## config.mk

```make
export PLATFORM = asap7
export DESIGN_NAME = pcs_sync_gen
export DESIGN_NICKNAME = d
export VERILOG_FILES = /design/src/rtl/pcs_sync_pkg.sv /design/src/rtl/pcs_comma_detect.sv /design/src/rtl/pcs_sync_gen.sv
export SDC_FILE = /design/constraint.sdc
export NUM_CORES = 1
export LEC_CHECK = 0
export BUFFER_PORTS_ARGS = -buffer_cell BUFx2_ASAP7_75t_R
export CORE_MARGIN = 0.75
export CORE_UTILIZATION = 50
export CORNER = TC
export CTS_CLUSTER_DIAMETER = 20
export CTS_CLUSTER_SIZE = 8
export DETAILED_ROUTE_END_ITERATION = 12
export HOLD_SLACK_MARGIN = 15.0
export PLACE_DENSITY = 0.74
export SYNTH_ARGS = -nofsm -noshare
export SYNTH_HDL_FRONTEND = slang
export SYNTH_SLANG_ARGS = --single-unit
```

## constraint.sdc

```tcl
# times in ps, capacitances in fF
create_clock -name GTX_CLK -period 420 [get_ports GTX_CLK]
set_clock_uncertainty 15 [all_clocks]
set_input_delay 63 -clock GTX_CLK [delete_from_list [all_inputs] [get_ports GTX_CLK]]
set_output_delay 63 -clock GTX_CLK [all_outputs]
set_load 2 [all_outputs]
```

## src/rtl/pcs_sync_pkg.sv

```systemverilog
// rtl/pcs_sync_pkg.sv - shared state encoding and comma/K28.5 constants for the PCS sync block
package pcs_sync_pkg;

    typedef enum logic [1:0] {
        LOSS_OF_SYNC,
        COMMA_DETECT,
        ACQUIRE_SYNC,
        SYNC_ACQUIRED
    } sync_state_t;

    localparam logic [6:0] COMMA_MINUS = 7'b0011111;
    localparam logic [6:0] COMMA_PLUS  = 7'b1100000;

    localparam logic [9:0] K28_5_RDN = 10'b0011111010;
    localparam logic [9:0] K28_5_RDP = 10'b1100000101;

    function automatic logic is_comma(input logic [6:0] cg_hi);
        return (cg_hi == COMMA_MINUS) || (cg_hi == COMMA_PLUS);
    endfunction

endpackage

```

## src/rtl/pcs_comma_detect.sv

```systemverilog
// rtl/pcs_comma_detect.sv - combinational comma, bad-code-group and data qualifiers
module pcs_comma_detect
    import pcs_sync_pkg::*;
(
    input  logic [6:0] cg_hi,
    input  logic       cg_valid,
    input  logic       cg_ctrl,
    input  logic       rxeven,
    output logic       comma,
    output logic       cgbad,
    output logic       cgd
);

    // A comma is only legitimate in the even slot; seen in the odd slot it is an error.
    assign comma = is_comma(cg_hi);
    assign cgbad = ~cg_valid | (comma & rxeven);
    assign cgd   = cg_valid & ~cg_ctrl;

endmodule

```

## src/rtl/pcs_sync_gen.sv

```systemverilog
// rtl/pcs_sync_gen.sv - 1000BASE-X receive code-group synchronization; SYNC_LOSS_CNT_EN adds sync_loss_cnt
module pcs_sync_gen
    import pcs_sync_pkg::*;
#(
    parameter int CG_W         = 10,
    parameter int ACQ_COMMAS   = 3,
    parameter int LOSS_BAD     = 4,
    parameter int RECOVER_GOOD = 4,
    parameter int LOSS_CNT_W   = 8
) (
    input  logic            GTX_CLK,
    input  logic            mr_main_reset,
    input  logic [CG_W-1:0] rx_code_groupIN,
    input  logic            rx_cg_valid,
    input  logic            rx_cg_ctrl,
    output logic [CG_W-1:0] SUDI,
    output logic            sync_status,
    output logic            rxeven
`ifdef SYNC_LOSS_CNT_EN
    ,
    output logic [LOSS_CNT_W-1:0] sync_loss_cnt
`endif
);

    localparam int CC_W = $clog2(ACQ_COMMAS + 1);
    localparam int BC_W = $clog2(LOSS_BAD + 1);
    localparam int GC_W = $clog2(RECOVER_GOOD + 1);

    localparam logic [CC_W-1:0] COMMA_ONE  = CC_W'(1);
    localparam logic [CC_W-1:0] COMMA_LAST = CC_W'(ACQ_COMMAS - 1);
    localparam logic [CC_W-1:0] COMMA_FULL = CC_W'(ACQ_COMMAS);
    localparam logic [BC_W-1:0] BAD_ONE    = BC_W'(1);
    localparam logic [BC_W-1:0] BAD_LAST   = BC_W'(LOSS_BAD - 1);
    localparam logic [GC_W-1:0] GOOD_ONE   = GC_W'(1);
    localparam logic [GC_W-1:0] GOOD_LAST  = GC_W'(RECOVER_GOOD - 1);

    sync_state_t     state;
    logic [CC_W-1:0] comma_cnt;
    logic [BC_W-1:0] bad_cnt;
    logic [GC_W-1:0] good_cnt;
    logic            comma;
    logic            cgbad;
    logic            cgd;

    pcs_comma_detect u_comma_detect (
        .cg_hi    (rx_code_groupIN[CG_W-1 -: 7]),
        .cg_valid (rx_cg_valid),
        .cg_ctrl  (rx_cg_ctrl),
        .rxeven   (rxeven),
        .comma    (comma),
        .cgbad    (cgbad),
        .cgd      (cgd)
    );

    always_ff @(posedge GTX_CLK) begin
        if (mr_main_reset) begin
            state       <= LOSS_OF_SYNC;
            sync_status <= 1'b0;
            rxeven      <= 1'b0;
            SUDI        <= '0;
            comma_cnt   <= '0;
            bad_cnt     <= '0;
            good_cnt    <= '0;
        end else begin
            SUDI   <= rx_code_groupIN;
            rxeven <= ~rxeven;
            case (state)
                LOSS_OF_SYNC: begin
                    if (comma) begin
                        state     <= COMMA_DETECT;
                        rxeven    <= 1'b1;
                        comma_cnt <= COMMA_ONE;
                    end
                end
                COMMA_DETECT: begin
                    if (cgd) begin
                        rxeven <= 1'b0;
                        // Only reachable with a single-comma acquisition
                        if (comma_cnt == COMMA_FULL) begin
                            state       <= SYNC_ACQUIRED;
                            sync_status <= 1'b1;
                            bad_cnt     <= '0;
                            good_cnt    <= '0;
                        end else begin
                            state <= ACQUIRE_SYNC;
                        end
                    end else begin
                        state     <= LOSS_OF_SYNC;
                        comma_cnt <= '0;
                    end
                end
                ACQUIRE_SYNC: begin
                    if (cgbad) begin
                        state     <= LOSS_OF_SYNC;
                        comma_cnt <= '0;
                    end else if (comma && !rxeven) begin
                        rxeven <= 1'b1;
                        if (comma_cnt == COMMA_LAST) begin
                            state       <= SYNC_ACQUIRED;
                            sync_status <= 1'b1;
                            comma_cnt   <= COMMA_FULL;
                            bad_cnt     <= '0;
                            good_cnt    <= '0;
                        end else begin
                            state     <= COMMA_DETECT;
                            comma_cnt <= comma_cnt + COMMA_ONE;
                        end
                    end
                end
                SYNC_ACQUIRED: begin
                    if (cgbad) begin
                        good_cnt <= '0;
                        if (bad_cnt == BAD_LAST) begin
                            state       <= LOSS_OF_SYNC;
                            sync_status <= 1'b0;
                            comma_cnt   <= '0;
                            bad_cnt     <= '0;
                        end else begin
                            bad_cnt <= bad_cnt + BAD_ONE;
                        end
                    end else if (bad_cnt != '0) begin
                        // A run of good code-groups forgives one earlier error
                        if (good_cnt == GOOD_LAST) begin
                            bad_cnt  <= bad_cnt - BAD_ONE;
                            good_cnt <= '0;
                        end else begin
                            good_cnt <= good_cnt + GOOD_ONE;
                        end
                    end else begin
                        good_cnt <= '0;
                    end
                end
                default: state <= LOSS_OF_SYNC;
            endcase
        end
    end

`ifdef SYNC_LOSS_CNT_EN
    always_ff @(posedge GTX_CLK) begin
        if (mr_main_reset) begin
            sync_loss_cnt <= '0;
        end else if (state == SYNC_ACQUIRED && cgbad && bad_cnt == BAD_LAST
                     && sync_loss_cnt != '1) begin
            sync_loss_cnt <= sync_loss_cnt + LOSS_CNT_W'(1);
        end
    end
`endif

endmodule
```

## asap7_excerpts/config.mk

```make
# From asap7/config.mk (excerpt)
# The design's config.mk overrides what is set with ?=.
export DONT_USE_CELLS          = *x1p*_ASAP7* *xp*_ASAP7*
export DONT_USE_CELLS          += SDF* ICG*
export IO_PLACER_H             ?= M4
export IO_PLACER_V             ?= M5
export MIN_ROUTING_LAYER       ?= M2
export MIN_CLK_ROUTING_LAYER   ?= M4
export MAX_ROUTING_LAYER       ?= M7
```

## asap7_excerpts/tech.lef

```lef
# From asap7/lef/asap7_tech_1x_201209.lef (excerpt)
LAYER M2
  TYPE ROUTING ;
  DIRECTION HORIZONTAL ;
  WIDTH 0.018 ;
  PITCH 0.045 0.036 ;
END M2
LAYER M3
  TYPE ROUTING ;
  DIRECTION VERTICAL ;
  PITCH 0.036 ;
  WIDTH 0.018 ;
END M3
LAYER M4
  TYPE ROUTING ;
  DIRECTION HORIZONTAL ;
  PITCH 0.048 ;
  WIDTH 0.024 ;
END M4
LAYER M5
  TYPE ROUTING ;
  DIRECTION VERTICAL ;
  PITCH 0.048 ;
  WIDTH 0.024 ;
END M5
LAYER M6
  TYPE ROUTING ;
  DIRECTION HORIZONTAL ;
  PITCH 0.064 ;
  WIDTH 0.032 ;
END M6
LAYER M7
  TYPE ROUTING ;
  DIRECTION VERTICAL ;
  PITCH 0.064 ;
  WIDTH 0.032 ;
  TYPE ROUTING ;
  DIRECTION VERTICAL ;
END M7
# From asap7/lef/asap7sc7p5t_28_R_1x_220121a.lef (excerpt)
SITE asap7sc7p5t
  CLASS CORE ;
  SIZE 0.054 BY 0.270 ;
END asap7sc7p5t
```

## asap7_excerpts/setRC.tcl

```tcl
# From asap7/setRC.tcl (excerpt)
# kohm/um and fF/um, for estimates until the routed wires are extracted.
set_layer_rc -layer M2 -resistance 4.62311E-02 -capacitance 1.84542E-01
set_layer_rc -layer M3 -resistance 3.63251E-02 -capacitance 1.53955E-01
set_layer_rc -layer M4 -resistance 2.03083E-02 -capacitance 1.89434E-01
set_layer_rc -layer M5 -resistance 1.93005E-02 -capacitance 1.71593E-01
set_layer_rc -layer M6 -resistance 1.18619E-02 -capacitance 1.76146E-01
set_layer_rc -layer M7 -resistance 1.25311E-02 -capacitance 1.47030E-01
set_wire_rc -signal -resistance 3.23151E-02 -capacitance 1.73323E-01
set_wire_rc -clock -resistance 5.13971E-02 -capacitance 1.44549E-01
```

## asap7_excerpts/cells.lib

```liberty
/* Parts of the Liberty data used for synthesis and timing (excerpt, values as in the source).
   Cells: for some kinds of gate, the type with the most total area after synthesis of run 1. Some
   cells of the worst setup path after synthesis of run 1 are included. Some of that path's arcs
   have their delay table, with only the index points near the path's slews and loads. Where several
   tables fit an arc's edges, the slowest sets its delay; tables that set no delay on this path are
   left out. The other tables are samples, cut to their first index points. All files have the units
   and conditions of the first. Everything else is left out. */
/* asap7/lib/NLDM/asap7sc7p5t_AO_RVT_TT_nldm_211120.lib.gz */
library (asap7sc7p5t_AO_RVT_TT_nldm_211120) {
  delay_model : table_lookup;
  capacitive_load_unit (1,ff);
  leakage_power_unit : "1pW";
  time_unit : "1ps";
  voltage_unit : "1V";
  nom_temperature : 25;
  nom_voltage : 0.7;
  operating_conditions (PVT_0P7V_25C) {
    process : 1;
    temperature : 25;
    voltage : 0.7;
  }
  lu_table_template (delay_template_7x7_x1) {
    variable_1 : input_net_transition;
    variable_2 : total_output_net_capacitance;
  }
  cell (AO221x1_ASAP7_75t_R) {
    area : 0.1458;
    pin (Y) {
      direction : output;
      function : "(A1 * A2) + (B1 * B2) + (C)";
      timing () {
        related_pin : "C";
        timing_sense : positive_unate;
        timing_type : combinational;
        when : "(A1 * !A2 * B1 * !B2)";
        cell_fall (delay_template_7x7_x1) {
          index_1 ("10, 20");
          index_2 ("0.72, 1.44");
          values ( \
            "30.5744, 34.1732", \
            "33.0316, 36.6469" \
          );
        }
      }
    }
    pin (A1) {
      direction : input;
      capacitance : 0.47191;
    }
    pin (A2) {
      direction : input;
      capacitance : 0.437606;
    }
    pin (B1) {
      direction : input;
      capacitance : 0.517836;
    }
    pin (B2) {
      direction : input;
      capacitance : 0.484954;
    }
    pin (C) {
      direction : input;
      capacitance : 0.481658;
    }
  }
  cell (AO32x1_ASAP7_75t_R) {
    area : 0.11664;
    pin (Y) {
      direction : output;
      function : "(A1 * A2 * A3) + (B1 * B2)";
      timing () {
        related_pin : "A1";
        timing_sense : positive_unate;
        timing_type : combinational;
        when : "(A2 * A3 * B1 * !B2)";
        cell_fall (delay_template_7x7_x1) {
          index_1 ("10, 20, 40");
          index_2 ("1.44, 2.88");
          values ( \
            "31.2992, 36.9718", \
            "33.7406, 39.4078", \
            "38.5225, 44.2085" \
          );
        }
      }
    }
    pin (A1) {
      direction : input;
      capacitance : 0.502399;
    }
    pin (A2) {
      direction : input;
      capacitance : 0.416872;
    }
    pin (A3) {
      direction : input;
      capacitance : 0.465327;
    }
    pin (B1) {
      direction : input;
      capacitance : 0.443051;
    }
    pin (B2) {
      direction : input;
      capacitance : 0.401133;
    }
  }
}
/* asap7/lib/NLDM/asap7sc7p5t_INVBUF_RVT_TT_nldm_220122.lib.gz */
library (asap7sc7p5t_INVBUF_RVT_TT_nldm_211120) {
  cell (INVx1_ASAP7_75t_R) {
    area : 0.04374;
    leakage_power () {
      value : 51.1588;
    }
    pin (Y) {
      direction : output;
      function : "!A";
    }
    pin (A) {
      direction : input;
      capacitance : 0.619928;
    }
  }
}
/* asap7/lib/NLDM/asap7sc7p5t_OA_RVT_TT_nldm_211120.lib.gz */
library (asap7sc7p5t_OA_RVT_TT_nldm_211120) {
  lu_table_template (delay_template_7x7_x1) {
    variable_1 : input_net_transition;
    variable_2 : total_output_net_capacitance;
  }
  cell (OA211x2_ASAP7_75t_R) {
    area : 0.11664;
    pin (Y) {
      direction : output;
      function : "(A1 * B * C) + (A2 * B * C)";
      timing () {
        related_pin : "B";
        timing_sense : positive_unate;
        timing_type : combinational;
        when : "(A1 * A2 * C)";
        cell_fall (delay_template_7x7_x1) {
          index_1 ("10, 20, 40");
          index_2 ("1.44, 2.88");
          values ( \
            "36.8354, 40.8781", \
            "40.1358, 44.159", \
            "47.7278, 51.6978" \
          );
        }
      }
    }
    pin (A1) {
      direction : input;
      capacitance : 0.488092;
    }
    pin (A2) {
      direction : input;
      capacitance : 0.516908;
    }
    pin (B) {
      direction : input;
      capacitance : 0.393812;
    }
    pin (C) {
      direction : input;
      capacitance : 0.404454;
    }
  }
}
/* asap7/lib/NLDM/asap7sc7p5t_SEQ_RVT_TT_nldm_220123.lib */
library (asap7sc7p5t_SEQ_RVT_TT_nldm_220123) {
  power_lut_template (passive_power_template_7x1) {
    variable_1 : input_transition_time;
  }
  cell (DFFHQNx1_ASAP7_75t_R) {
    area : 0.2916;
    leakage_power () {
      value : 229.737;
    }
    pin (QN) {
      direction : output;
      function : "IQN";
    }
    pin (CLK) {
      direction : input;
      capacitance : 0.474736;
      internal_power () {
        when : "(!D * !QN)";
        fall_power (passive_power_template_7x1) {
          index_1 ("5, 10, 20");
          values ( \
            "0.573837, 0.570405, 0.564506" \
          );
        }
      }
    }
    pin (D) {
      direction : input;
      capacitance : 0.558822;
    }
    ff (IQN,IQNN) {
      clocked_on : "CLK";
      next_state : "!D";
    }
  }
}
/* asap7/lib/NLDM/asap7sc7p5t_SIMPLE_RVT_TT_nldm_211120.lib.gz */
library (asap7sc7p5t_SIMPLE_RVT_TT_nldm_211120) {
  lu_table_template (delay_template_7x7_x1) {
    variable_1 : input_net_transition;
    variable_2 : total_output_net_capacitance;
  }
  power_lut_template (power_template_7x7_x1) {
    variable_1 : input_transition_time;
    variable_2 : total_output_net_capacitance;
  }
  cell (AND2x2_ASAP7_75t_R) {
    area : 0.08748;
    leakage_power () {
      value : 149.786;
    }
    pin (Y) {
      direction : output;
      function : "(A * B)";
      internal_power () {
        related_pin : "B";
        rise_power (power_template_7x7_x1) {
          index_1 ("5, 10, 20");
          index_2 ("1.44, 2.88, 5.76");
          values ( \
            "0.175097, 0.183024, 0.191141", \
            "0.171715, 0.179555, 0.187858", \
            "0.165623, 0.170173, 0.177414" \
          );
        }
      }
    }
    pin (A) {
      direction : input;
      capacitance : 0.483326;
    }
    pin (B) {
      direction : input;
      capacitance : 0.526322;
    }
  }
  cell (NAND2x1_ASAP7_75t_R) {
    area : 0.08748;
    leakage_power () {
      value : 91.2355;
    }
    pin (Y) {
      direction : output;
      function : "(!A) + (!B)";
    }
    pin (A) {
      direction : input;
      capacitance : 0.990183;
    }
    pin (B) {
      direction : input;
      capacitance : 0.990331;
    }
  }
  cell (OR3x1_ASAP7_75t_R) {
    area : 0.08748;
    pin (Y) {
      direction : output;
      function : "(A) + (B) + (C)";
      timing () {
        related_pin : "C";
        timing_sense : positive_unate;
        timing_type : combinational;
        cell_fall (delay_template_7x7_x1) {
          index_1 ("10, 20, 40, 80");
          index_2 ("1.44, 2.88");
          values ( \
            "32.6708, 38.621", \
            "34.7543, 40.6799", \
            "38.4776, 44.4442", \
            "43.9123, 50.0861" \
          );
        }
      }
    }
    pin (A) {
      direction : input;
      capacitance : 0.591509;
    }
    pin (B) {
      direction : input;
      capacitance : 0.553062;
    }
    pin (C) {
      direction : input;
      capacitance : 0.553348;
    }
  }
  cell (OR5x1_ASAP7_75t_R) {
    area : 0.11664;
    pin (Y) {
      direction : output;
      function : "(A) + (B) + (C) + (D) + (E)";
      timing () {
        related_pin : "D";
        timing_sense : positive_unate;
        timing_type : combinational;
        cell_fall (delay_template_7x7_x1) {
          index_1 ("10, 20, 40");
          index_2 ("1.44, 2.88");
          values ( \
            "50.3696, 57.6235", \
            "52.3726, 59.6515", \
            "55.9351, 63.1926" \
          );
        }
      }
    }
    pin (A) {
      direction : input;
      capacitance : 0.516661;
    }
    pin (B) {
      direction : input;
      capacitance : 0.469667;
    }
    pin (C) {
      direction : input;
      capacitance : 0.468006;
    }
    pin (D) {
      direction : input;
      capacitance : 0.468636;
    }
    pin (E) {
      direction : input;
      capacitance : 0.505944;
    }
  }
}
```

== Use of the excerpt's cells after synthesis of run 1 ==
Instances and area
  DFFHQNx1: count 22, total area 6.415 um^2
  AND2x2: count 15, total area 1.312 um^2
  INVx1: count 28, total area 1.225 um^2
  NAND2x1: count 9, total area 0.787 um^2
  AO32x1: count 5, total area 0.583 um^2
  OA211x2: count 3, total area 0.350 um^2
  OR5x1: count 3, total area 0.350 um^2
  AO221x1: count 2, total area 0.292 um^2
  OR3x1: count 3, total area 0.262 um^2
  types not in the excerpt (24): count 54, total area 5.774 um^2
  all cells: count 144, total area 17.350 um^2

== Cell delays on the worst setup path before layout of run 1 ==
Ideal clock, no wire load.
Launch
  kind: in2reg
  arrival at the input port: 63.0 ps
Arcs
  OR2x2: pins A->Y, edge in and out fall->fall, input transition 0.0 ps, load capacitance 1.70 fF, cell delay 22.5 ps, output arrival 85.5 ps
  OR5x1: pins D->Y, edge in and out fall->fall, input transition 12.1 ps, load capacitance 2.00 fF, cell delay 53.6 ps, output arrival 139.2 ps
  AO32x1: pins A1->Y, edge in and out fall->fall, input transition 25.6 ps, load capacitance 2.34 fF, cell delay 38.6 ps, output arrival 177.8 ps
  OR3x1: pins C->Y, edge in and out fall->fall, input transition 22.3 ps, load capacitance 1.61 fF, cell delay 35.9 ps, output arrival 213.7 ps
  AO221x1: pins C->Y, edge in and out fall->fall, input transition 19.1 ps, load capacitance 0.39 fF, cell delay 31.1 ps, output arrival 244.8 ps
  OA211x2: pins B->Y, edge in and out fall->fall, input transition 10.3 ps, load capacitance 0.56 fF, cell delay 34.5 ps, output arrival 279.3 ps
End of the path
  arrival time: 279.3 ps
  required time: 398.2 ps
  setup slack: 119.0 ps

==> key figures, run 1 <==
STA
  – Max-slew violation count: 0
  – Fin worst setup slack: 89.0 ps
  – Min cycle time layout: 331 ps
  – Slew HR: 60.6%
  – RSZ-0062 raised after global routing: false
  – Tightest Pin Transition: 126 ps
  – Period utilization: 78.8%
  – Final hold vios: 0
  – Post-Route Setup TNS: 0 ps
  – Setup violators final: 0
  – Worst hold margin: 17.5 ps
  – FMAX: 3020 MHz

Synth
  – Most frequent cell after synthesis: INVx1
  – Synth Warn #: 1
  – Mapped Avg Cell Area: 0.120 um2
  – Top cells by count, synth: INVx1 (28), DFFHQNx1 (22), AND2x2 (15)
  – Syn_nets: 158
  – Yosys reg bits: 22
  – Top cells by area, synth: DFFHQNx1 (37%), AND2x2 (7.6%), INVx1 (7.1%), NAND2x1 (4.5%), AO21x1 (3.5%)
  – Synth area leader: DFFHQNx1
  – Post-synth ARST share: 0%
  – Sequential area share after synthesis: 37.0%
  – Most used DFF post-synth: DFFHQNx1
  – Area share of the largest cell type after synthesis: 37.0%
  – Number of cells produced by synthesis: 144
  – Cell variety after synth: 33
  – Cell area after synthesis: 17.4 um2

Critical path
  – Worst Reg-to-Reg Cells: 6
  – WP data required: 457 ps
  – Reg2reg start: state[0]
  – RR Endpoint: comma_cnt[0]
  – CP endpoint kind: flop
  – Worst R2R Setup Slack: 89 ps
  – Startpoint types: flop
  – CP startpoint: state[0]
  – Worst setup path end: comma_cnt[0]
  – Crit Path Max Fanout: 10
  – Worst Setup Path Type: reg2reg
  – WP data arrival: 368 ps

Cells and area
  – Design Area, Final: 20.7 um2
  – Final net count: 189
  – Share of layout cells above drive strength 1: 39.1%
  – Antenna cells: 0
  – Area Overhead vs Synth: 19.3%

Route
  – Drt pass-1 iters: 4
  – Post-route DRC violation count: 0
  – M4 WL: 24 um
  – Average wire per standard cell: 1.41 um
  – Iteration-0 DRC Markers: 16
  – WL final: 305 um
  – Routed wl M3: 152 um
  – Wl on M2: 110 um
  – Vias per inst: 6.31
  – Vias: 1,364
  – Antenna viol nets, final: 0

Clock network
  – Clock slew at reported path FFs: 39 ps
  – H-tree levels: 1
  – Clock Latency Late Sink: 48 ps
  – Clk buf depth: 2
  – TritonCTS Buffers: 3
  – Post-CTS Setup Bufs: 0
  – Clock sink count: 22
  – Post-cts gate resize count: 0
  – Root Driver: BUFx2
  – CTS tree: done

Run
  – Max_cap viols: 0

Die
  – Row count: 21
  – Die Span X: 7.39 um
  – Top Ports: 26
  – Initial Utilization: 52.5%
  – Die height: 7.39 um
  – Die area: 54.6 um2
  – Core area: 33.1 um2

Global route
  – Tot GR Track Use: 7.75%
  – Gr ovfl total: 0
  – Vias in the first global route: 1,335
  – Global-route wire length before repair: 531 um
  – Largest net degree at the start of global routing: 22

Power and ir drop
  – Power Dens Cells: 5430 nW/um2
  – Design Power: 0.112 mW
  – Leakage: 17.5 nW
  – Max IR drop VDD: 2820 uV

Placement
  – GP Congestion: 0.481
  – Dpl ws: 87.3 ps
  – Port Buffer Count: 25
  – Post-place instance area: 20.0 um2
  – Post-DP HPWL: 234 um

Worst hold path
  – Hold Crit Class: in2reg

Status
  – Status: finished clean
timing repair:
item                                   CTS  global route
hold buffers                             5             1
setup endpoints to repair                0             0
endpoints found under the hold margin    6             1
where the power goes:
group / switching, mW / internal, mW
Combinational: 0.00920 / 0.00924
Clock: 0.0198 / 0.00844
Sequential: 0.00208 / 0.0636
Total: 0.0311 / 0.0813
logic make-up (layout without fill, tap and decap cells):
group,count (synthesis),after routing,share of synthesized area (%)
AOI/OAI and AO/OA,32,32,21.8
buffers and inverters,34,64,9.83
xor gates and xnor gates,1,1,0.924
and+or+nand+nor,55,55,30.5
DFF,22,22,37.0
cell usage in the layout (no fill, tap or decap), types with 4 or more instances in the layout:
master,netlist,final
AND2x2,15,15
AND3x1,4,4
AO21x1,7,7
AO32x1,5,5
BUFx2,3,34
DFFHQNx1,22,22
INVx1,28,28
NAND2x1,9,9
NOR2x1,4,4
OA21x2,6,6
OR2x2,4,4
OR4x1,4,4
per-layer routing:
| layer | track usage, % | up-vias | share of wire [%] |
|---|---|---|---|
| M7 | 0 | - | 0 |
| M6 | 0 | 0 | 0 |
| M5 | 3.80 | 0 | 5.6 |
| M4 | 2.33 | 23 | 7.9 |
| M3 | 15.4 | 90 | 50 |
| M2 | 16.4 | 699 | 36 |
| M1 | - | 552 | - |
sequential cells by signal, indices dropped and copies added (netlist names):
register     cells
comma_cnt        2
sync_status      1
rxeven           1
bad_cnt          3
SUDI            10
good_cnt         3
state            2
critical path: stages, from the launching register on:
cell	delay, ps
DFFHQNx1	96
NOR2x2	39
NAND2x1	26
AOI221x1	40
OR3x1	49
AO221x1	32
OA211x2	35
final cells by class:
cell class	count	area (um2)
Clock buffer	3	0.219
Clock inverter	1	0.0729
Timing Repair Buffer	31	2.26
Sequential cell	22	6.42
Tap cell	42	1.22
Inverter	29	1.28
Fill cell	179	12.4
Multi-Input combinational cell	88	9.23
stage by stage:
step                utilization (%)  std cells
global route                   62.6        216
CTS                            62.4        215
detailed placement             60.4        206
finish                         62.6        216
global placement               60.4        206
floorplan                         -        144
how the worst min path moves through the flow:
stage / from / to / slack, ps / cells past startpoint
2_1_floorplan: good_cnt[2] / good_cnt[2] / 36 / 1
3_3_place_gp: good_cnt[2] / good_cnt[2] / 39 / 1
3_5_place_dp: good_cnt[2] / good_cnt[2] / 41 / 1
4_1_cts: rx_code_groupIN[6] / SUDI[6] / 16 / 2
5_1_grt: rx_code_groupIN[5] / SUDI[5] / 15 / 2
6_report: rx_code_groupIN[8] / SUDI[8] / 17 / 2
(Power assumes the default switching activity.)
==> run 2: changes to the inputs <==
- ABC_AREA: unset -> 1
- PLACE_DENSITY: 0.74 -> 0.76
- clock period: 420 -> 270 ps (I/O delays scaled with it)
==> run 2 against run 1 <==
Worst setup slack worse by 83 ps. Global-route usage shrank 0.11 points. Design area is 28% higher. Clock-buffer cell count stayed put. Synthesized cell count rose by 25%. Sequential cell count unchanged. Combinational power grew to 6.3 times the previous value. Non-clock buffer count increased by 27.
==> key figures, run 2 <==
Clock network
  – H-tree levels: 1 (unchanged)
  – Root Driver: BUFx2
  – TritonCTS Buffers: 3 (unchanged)
  – Clk buf depth: 2 (unchanged)
  – Clock sink count: 22 (unchanged)
  – Clock Latency Late Sink: 49 ps (about the same)
  – Clock slew at reported path FFs: 41 ps (about the same)
  – CTS tree: done

STA
  – Setup violators final: 0 (unchanged)
  – Slew HR: 73.0% (+12 points)
  – FMAX: 3780 MHz (+25%)
  – Worst hold margin: 23.0 ps (+5.56 ps)
  – Final hold vios: 0 (unchanged)
  – Period utilization: 97.9% (+19 points)
  – Min cycle time layout: 264 ps (-66.8 ps)
  – Tightest Pin Transition: 86.4 ps (-39.8 ps)
  – Max-slew violation count: 0 (unchanged)
  – RSZ-0062 raised after global routing: true

Placement
  – Inst Count DP: 267 (+30%)
  – Port Buffer Count: 25 (unchanged)
  – Post-DP HPWL: 286 um (+22%)
  – GP Congestion: 0.499 (+3.7%)
  – Post-place instance area: 25.1 um2 (+26%)

Route
  – Vias: 1,565 (+15%)
  – M4 WL: 23 um (-4.2%)
  – Post-route DRC violation count: 0 (unchanged)
  – Antenna viol nets, final: 0 (unchanged)
  – Routed wl M3: 185 um (+22%)
  – Max Used Layer: M5
  – Wl on M2: 130 um (+18%)
  – Vias per inst: 5.47 (-13%)
  – WL final: 353 um (+16%)
  – Average wire per standard cell: 1.23 um (-13%)
  – Drt pass-1 iters: 2 (-2)
  – Iteration-0 DRC Markers: 17 (+1)

Cells and area
  – Final Core Density: 67.1% (+4.5 points)
  – Fill cells: 208 (+16%)
  – Share of layout cells above drive strength 1: 40.4% (+1.3 points)
  – Max FFs per register: 10 (unchanged)
  – Commonest non-fill, non-tap cell in the layout: BUFx2
  – Area Overhead vs Synth: 29.9%
  – Biggest regs: SUDI x10, bad_cnt x3, good_cnt x3
  – Antenna cells: 0 (unchanged)
  – Finished Layout Cells: 286 (+32%)
  – Design Area, Final: 26.6 um2 (+28%)
  – Most frequent cells in the layout: BUFx2 (42), NOR2x1 (31), INVx1 (27), NAND2x1 (22), DFFHQNx1 (21)
  – Final net count: 255 (+35%)
  – Largest Register: SUDI

Die
  – Core area: 39.6 um2 (+20%)
  – Die area: 62.3 um2 (+14%)
  – Row count: 23 (+9.5%)
  – Top Ports: 26 (unchanged)
  – Die Span X: 7.89 um (+6.8%)
  – Initial Utilization: 51.7% (-0.81 points)
  – Die height: 7.89 um (+6.8%)

Status
  – Status: finished clean

Global route
  – Largest net degree at the start of global routing: 16 (-27%)
  – Global-route wire length before repair: 596 um (+12%)
  – Vias in the first global route: 1,511 (+13%)
  – Tot GR Track Use: 7.64% (-0.11 points)
  – Gr ovfl total: 0 (unchanged)

Synth
  – Number of cells produced by synthesis: 180 (+25%)
  – Sequential area share after synthesis: 31.4% (-5.6 points)
  – Area share of the largest cell type after synthesis: 31.4% (-5.6 points)
  – Syn_nets: 194 (+23%)
  – Synth area leader: DFFHQNx1
  – Top cells by area, synth: DFFHQNx1 (31%), NOR2x1 (13%), AOI21x1 (9.7%), NAND2x1 (9.4%), INVx1 (6.4%)
  – Mapped Avg Cell Area: 0.114 um2 (-5.7%)
  – Yosys reg bits: 22 (unchanged)
  – Most used DFF post-synth: DFFHQNx1
  – Cell variety after synth: 24 (-27%)
  – Top cells by count, synth: NOR2x1 (31), INVx1 (30), DFFHQNx1 (22), NAND2x1 (22), AOI21x1 (17)
  – Cell area after synthesis: 20.4 um2 (+18%)
  – Synth Warn #: 1 (unchanged)
  – Post-synth ARST share: 0% (unchanged)
  – Most frequent cell after synthesis: NOR2x1

Critical path
  – WP data required: 288 ps (-169 ps)
  – WP data arrival: 282 ps (-86 ps)
  – Startpoint types: flop
  – CP endpoint kind: flop
  – Worst Setup Path Type: reg2reg
  – Crit Path Max Fanout: 7 (-3)

Power and ir drop
  – Sw frac: 38.8% (+11 points)
  – Comb power frac: 42.4% (+26 points)
  – Design Power: 0.275 mW (+150%)
  – Leakage: 24.1 nW (+38%)
  – Seq pwr share: 41.6% (-17 points)
  – Clk pwr share: 16.0% (-9.1 points)
  – Power Dens Cells: 10,400 nW/um2 (+91%)
  – Max IR drop VDD: 3540 uV (+25%)
  – NetSw: 0.107 mW (+240%)
  – Internal power: 0.169 mW (+110%)

Worst hold path
  – Hold Crit Class: in2reg

Run
  – Max_cap viols: 0 (unchanged)
-- run 2: cell count changes in the layout (fill, tap and decap cells not counted), moves of 4 or more --
cell,change
BUFx2,+8
OAI21x1,+8
AO32x1,-4
AOI21x1,+16
NOR2x1,+27
AND2x2,-6
AO21x1,-4
NAND2x1,+13
BUFx3,+18
INVx3,+4
INVx2,+7
-- run 2: final timing paths --
check / start / end / slack, ps / depth (start not counted)
hold reg to reg: sync_status / sync_status / 48 / 3
setup / recovery: state[1] / sync_status / 6 / 8
hold / removal: rx_code_groupIN[2] / SUDI[2] / 23 / 4
setup reg to reg: state[1] / sync_status / 6 / 8
-- run 2: repair_timing --
| action | CTS | global route |
|---|---|---|
| endpoints found under the hold margin | 16 | 0 |
| gates resized for setup | 0 | 3 |
| setup endpoints to repair | 0 | 7 |
| hold buffers | 14 | 0 |
| setup buffers | 0 | 1 |
-- run 2: per-layer routing --
| metal | GRT usage, % | vias up |
|---|---|---|
| M7 | 0 | - |
| M1 | - | 670 |
| M6 | 0 | 0 |
| M4 | 1.12 | 14 |
| M3 | 17.7 | 61 |
| M2 | 15.6 | 820 |
| M5 | 2.07 | 0 |
-- run 2: final cells by class --
| type | count | area, um2 | area share [%] |
|---|---|---|---|
| clock buffer | 3 | 0.219 | 0.824 |
| clock inverter | 1 | 0.0729 | 0.275 |
| inverter | 39 | 1.94 | 7.30 |
| multi-input combinational | 117 | 12.0 | 45.1 |
| sequential | 22 | 6.43 | 24.2 |
| tap | 46 | 1.34 | 5.05 |
| timing repair buffer | 58 | 4.56 | 17.2 |
-- run 2: cells by family (layout without fill, tap and decap cells) --
logic type                count (synthesis)  in the layout  synth area share (%)
buffers and inverters                    41            101                  9.99
and+or+nand+nor                          78             78                  36.4
DFF                                      22             22                  31.4
AOI/OAI and AO/OA                        36             36                  19.8
xor gates and xnor gates                  3              3                  2.35
-- run 2: metrics by stage --
| step | TNS, ps | worst slack [ps] |
|---|---|---|
| after floorplan | -1.04 | -0.521 |
| after global placement | -12.6 | -3.73 |
| after detailed placement | -24.8 | -6.67 |
| after CTS | 0 | 4.54 |
| after global routing | -2.93 | -2.20 |
| final | 0 | 5.73 |
-- run 2: power by group through the flow --
stage	sequential, mW	clock [mW]	combinational (mW)
6_report	0.115	0.0441	0.117
5_1_grt	0.115	0.0470	0.122
4_1_cts	0.114	0.0444	0.117
3_5_place_dp	0.118	0	0.113
3_3_place_gp	0.118	0	0.112
2_1_floorplan	0.119	0	0.0840
-- run 2: worst max-delay path: stages (launching register included) --
cell,delay (ps)
DFFHQNx2,83
OA21x2,27
AO21x1,23
NOR2x1,16
OAI21x1,23
INVx2,17
BUFx3,20
NAND3x1,9
AOI21x1,13
==> run 3: changes to the inputs <==
- RECOVER_POWER: unset -> 100
- clock period: 270 -> 234 ps (I/O delays scaled with it)
==> run 3 against run 2 <==
The run now ends with setup timing unresolved. Worst hold slack worse by 8.8 ps. Global-route usage is 0.96 points higher. Non-clock buffer count is 26 higher. Register-to-register slack worse by 27 ps. Core utilization is 6.7 points higher. First-iteration DRC count is 41% lower. Fmax is 3.3% higher. Critical path type unchanged. Highest routed layer unchanged.
==> key figures, run 3 (synthesis results as in run 2) <==
Placement
  – Dpl ws: -43.8 ps (-37.1 ps)
  – Inst Count DP: 285 (+6.7%)
  – Post-DP HPWL: 312 um (+9.2%)
  – GP Congestion: 0.535 (+7.3%)
  – Port Buffer Count: 25 (unchanged)

Critical path
  – CP endpoint kind: flop
  – Crit Path Max Fanout: 4 (-3)
  – Worst Setup Path Type: reg2reg
  – Startpoint types: flop
  – WP data arrival: 279 ps (-4 ps)
  – CP startpoint: comma_cnt[1]
  – Worst R2R Setup Slack: -22 ps (-27 ps)
  – Reg2reg start: comma_cnt[1]
  – WP data required: 257 ps (-31 ps)

Die
  – Initial Utilization: 51.7% (unchanged)
  – Die Span X: 7.89 um (unchanged)
  – Core area: 39.6 um2 (unchanged)
  – Die area: 62.3 um2 (unchanged)
  – Top Ports: 26 (unchanged)
  – Row count: 23 (unchanged)
  – Die height: 7.89 um (unchanged)

STA
  – Max-slew violation count: 0 (unchanged)
  – Final hold vios: 0 (unchanged)
  – Period utilization: 109% (+11 points)
  – Tightest Pin Transition: 75.1 ps (-11.3 ps)
  – Setup violators final: 11 (+11)
  – RSZ-0062 raised after global routing: true
  – Min cycle time layout: 256 ps (-8.50 ps)
  – Fin worst setup slack: -21.8 ps (-27.5 ps)
  – FMAX: 3910 MHz (+3.3%)
  – Slew HR: 76.5% (+3.5 points)
  – Post-Route Setup TNS: -149 ps (-149 ps)

Cells and area
  – Area Overhead vs Synth: 42.9%
  – Most frequent cells in the layout: BUFx2 (44), BUFx3 (37), INVx1 (30), NOR2x1 (29), NAND2x1 (22)
  – Antenna cells: 0 (unchanged)
  – Biggest regs: SUDI x10, bad_cnt x3, good_cnt x3
  – Largest Register: SUDI
  – Commonest non-fill, non-tap cell in the layout: BUFx2
  – Share of layout cells above drive strength 1: 45.9% (+5.4 points)
  – Multi-input logic area: 12.1 um2 (+0.97%)
  – Fill cells: 188 (-9.6%)
  – Max FFs per register: 10 (unchanged)
  – Reg area: 6.43 um2 (unchanged)
  – Finished Layout Cells: 312 (+9.1%)
  – Final net count: 281 (+10%)

Clock network
  – TritonCTS Buffers: 3 (unchanged)
  – Clk buf depth: 2 (unchanged)
  – CTS tree: done
  – Post-cts gate resize count: 0 (unchanged)
  – Root Driver: BUFx2
  – Clock slew at reported path FFs: 41 ps (about the same)
  – H-tree levels: 1 (unchanged)
  – Clock Latency Late Sink: 50 ps (about the same)
  – Clock sink count: 22 (unchanged)

Power and ir drop
  – Power Dens Cells: 12,200 nW/um2 (+18%)
  – Leakage: 29.5 nW (+22%)
  – Max IR drop VDD: 4890 uV (+38%)

Global route
  – Largest net degree at the start of global routing: 13 (-3)
  – Gr ovfl total: 0 (unchanged)
  – Tot GR Track Use: 8.60% (+0.96 points)
  – Global-route wire length before repair: 657 um (+10%)
  – Vias in the first global route: 1,670 (+11%)

Route
  – Vias per inst: 5.38 (-1.7%)
  – WL final: 398 um (+13%)
  – Post-route DRC violation count: 0 (unchanged)
  – Drt pass-1 iters: 2 (unchanged)
  – Iteration-0 DRC Markers: 10 (-7)
  – Average wire per standard cell: 1.28 um (+3.4%)
  – Vias: 1,679 (+7.3%)
  – Antenna viol nets, final: 0 (unchanged)

Worst hold path
  – Worst Min Path Start: rx_code_groupIN[4]
  – Hold Crit Class: in2reg

Status
  – Failing checks: setup timing
  – Status: finished with violations

Run
  – Max_cap viols: 0 (unchanged)
==> run 3: where the power goes <==
part,internal (mW),switching [mW]
Combinational,0.0805,0.0895
Sequential,0.124,0.00601
Clock,0.0211,0.0363
Total,0.225,0.132
==> run 3: critical path, stage by stage (launching register included) <==
cell      delay, ps
DFFHQNx1         70
INVx1            18
NAND2x1          16
AO21x1           24
NOR2x1           14
OAI21x1          17
INVx2            17
OAI21x1          16
NOR2x1           23
NOR2x2           11
==> run 3: stage by stage <==
step | instance area [um2] | total power [mW] | utilization, % | hold slack (ps)
finish | 29.2 | 0.357 | 73.8 | 14.2
global route | 29.2 | 0.368 | 73.8 | 15.6
CTS | 29.0 | 0.356 | 73.3 | 16.5
detailed placement | 27.1 | 0.289 | 68.6 | 44.2
global placement | 27.1 | 0.286 | 68.6 | 44.2
floorplan | 20.6 | 0.238 | - | 20.6
==> run 3: final cells by class <==
class / instances / share of cell area, %
sequential: 22 / 22.0
timing repair buffer: 84 / 24.3
tap: 46 / 4.59
clock buffer: 4 / 1.15
inverter: 39 / 6.54
multi-input combinational: 117 / 41.4
==> run 3: metal layers <==
metal  up-vias  GRT usage [%]  wire length [um]
M1         722              -                 -
M2         870           16.4               138
M3          72           20.4               212
M4          15           1.47                31
M5           0           2.88                15
M6           0              0                 0
M7           -              0                 0
==> run 3: final timing paths <==
| check | to | cells after the start |
|---|---|---|
| worst min register to register | sync_status | 3 |
| worst max register to register | bad_cnt[2] | 9 |
| worst max-delay path | bad_cnt[2] | 9 |
| worst min-delay path | SUDI[4] | 5 |
==> run 3: repair_timing <==
action / 4_1_cts / 5_1_grt
setup endpoints to repair: 11 / 11
pin swaps: 6 / 4
setup buffers: 5 / 3
endpoints found under the hold margin: 16 / 0
hold buffers: 15 / 0
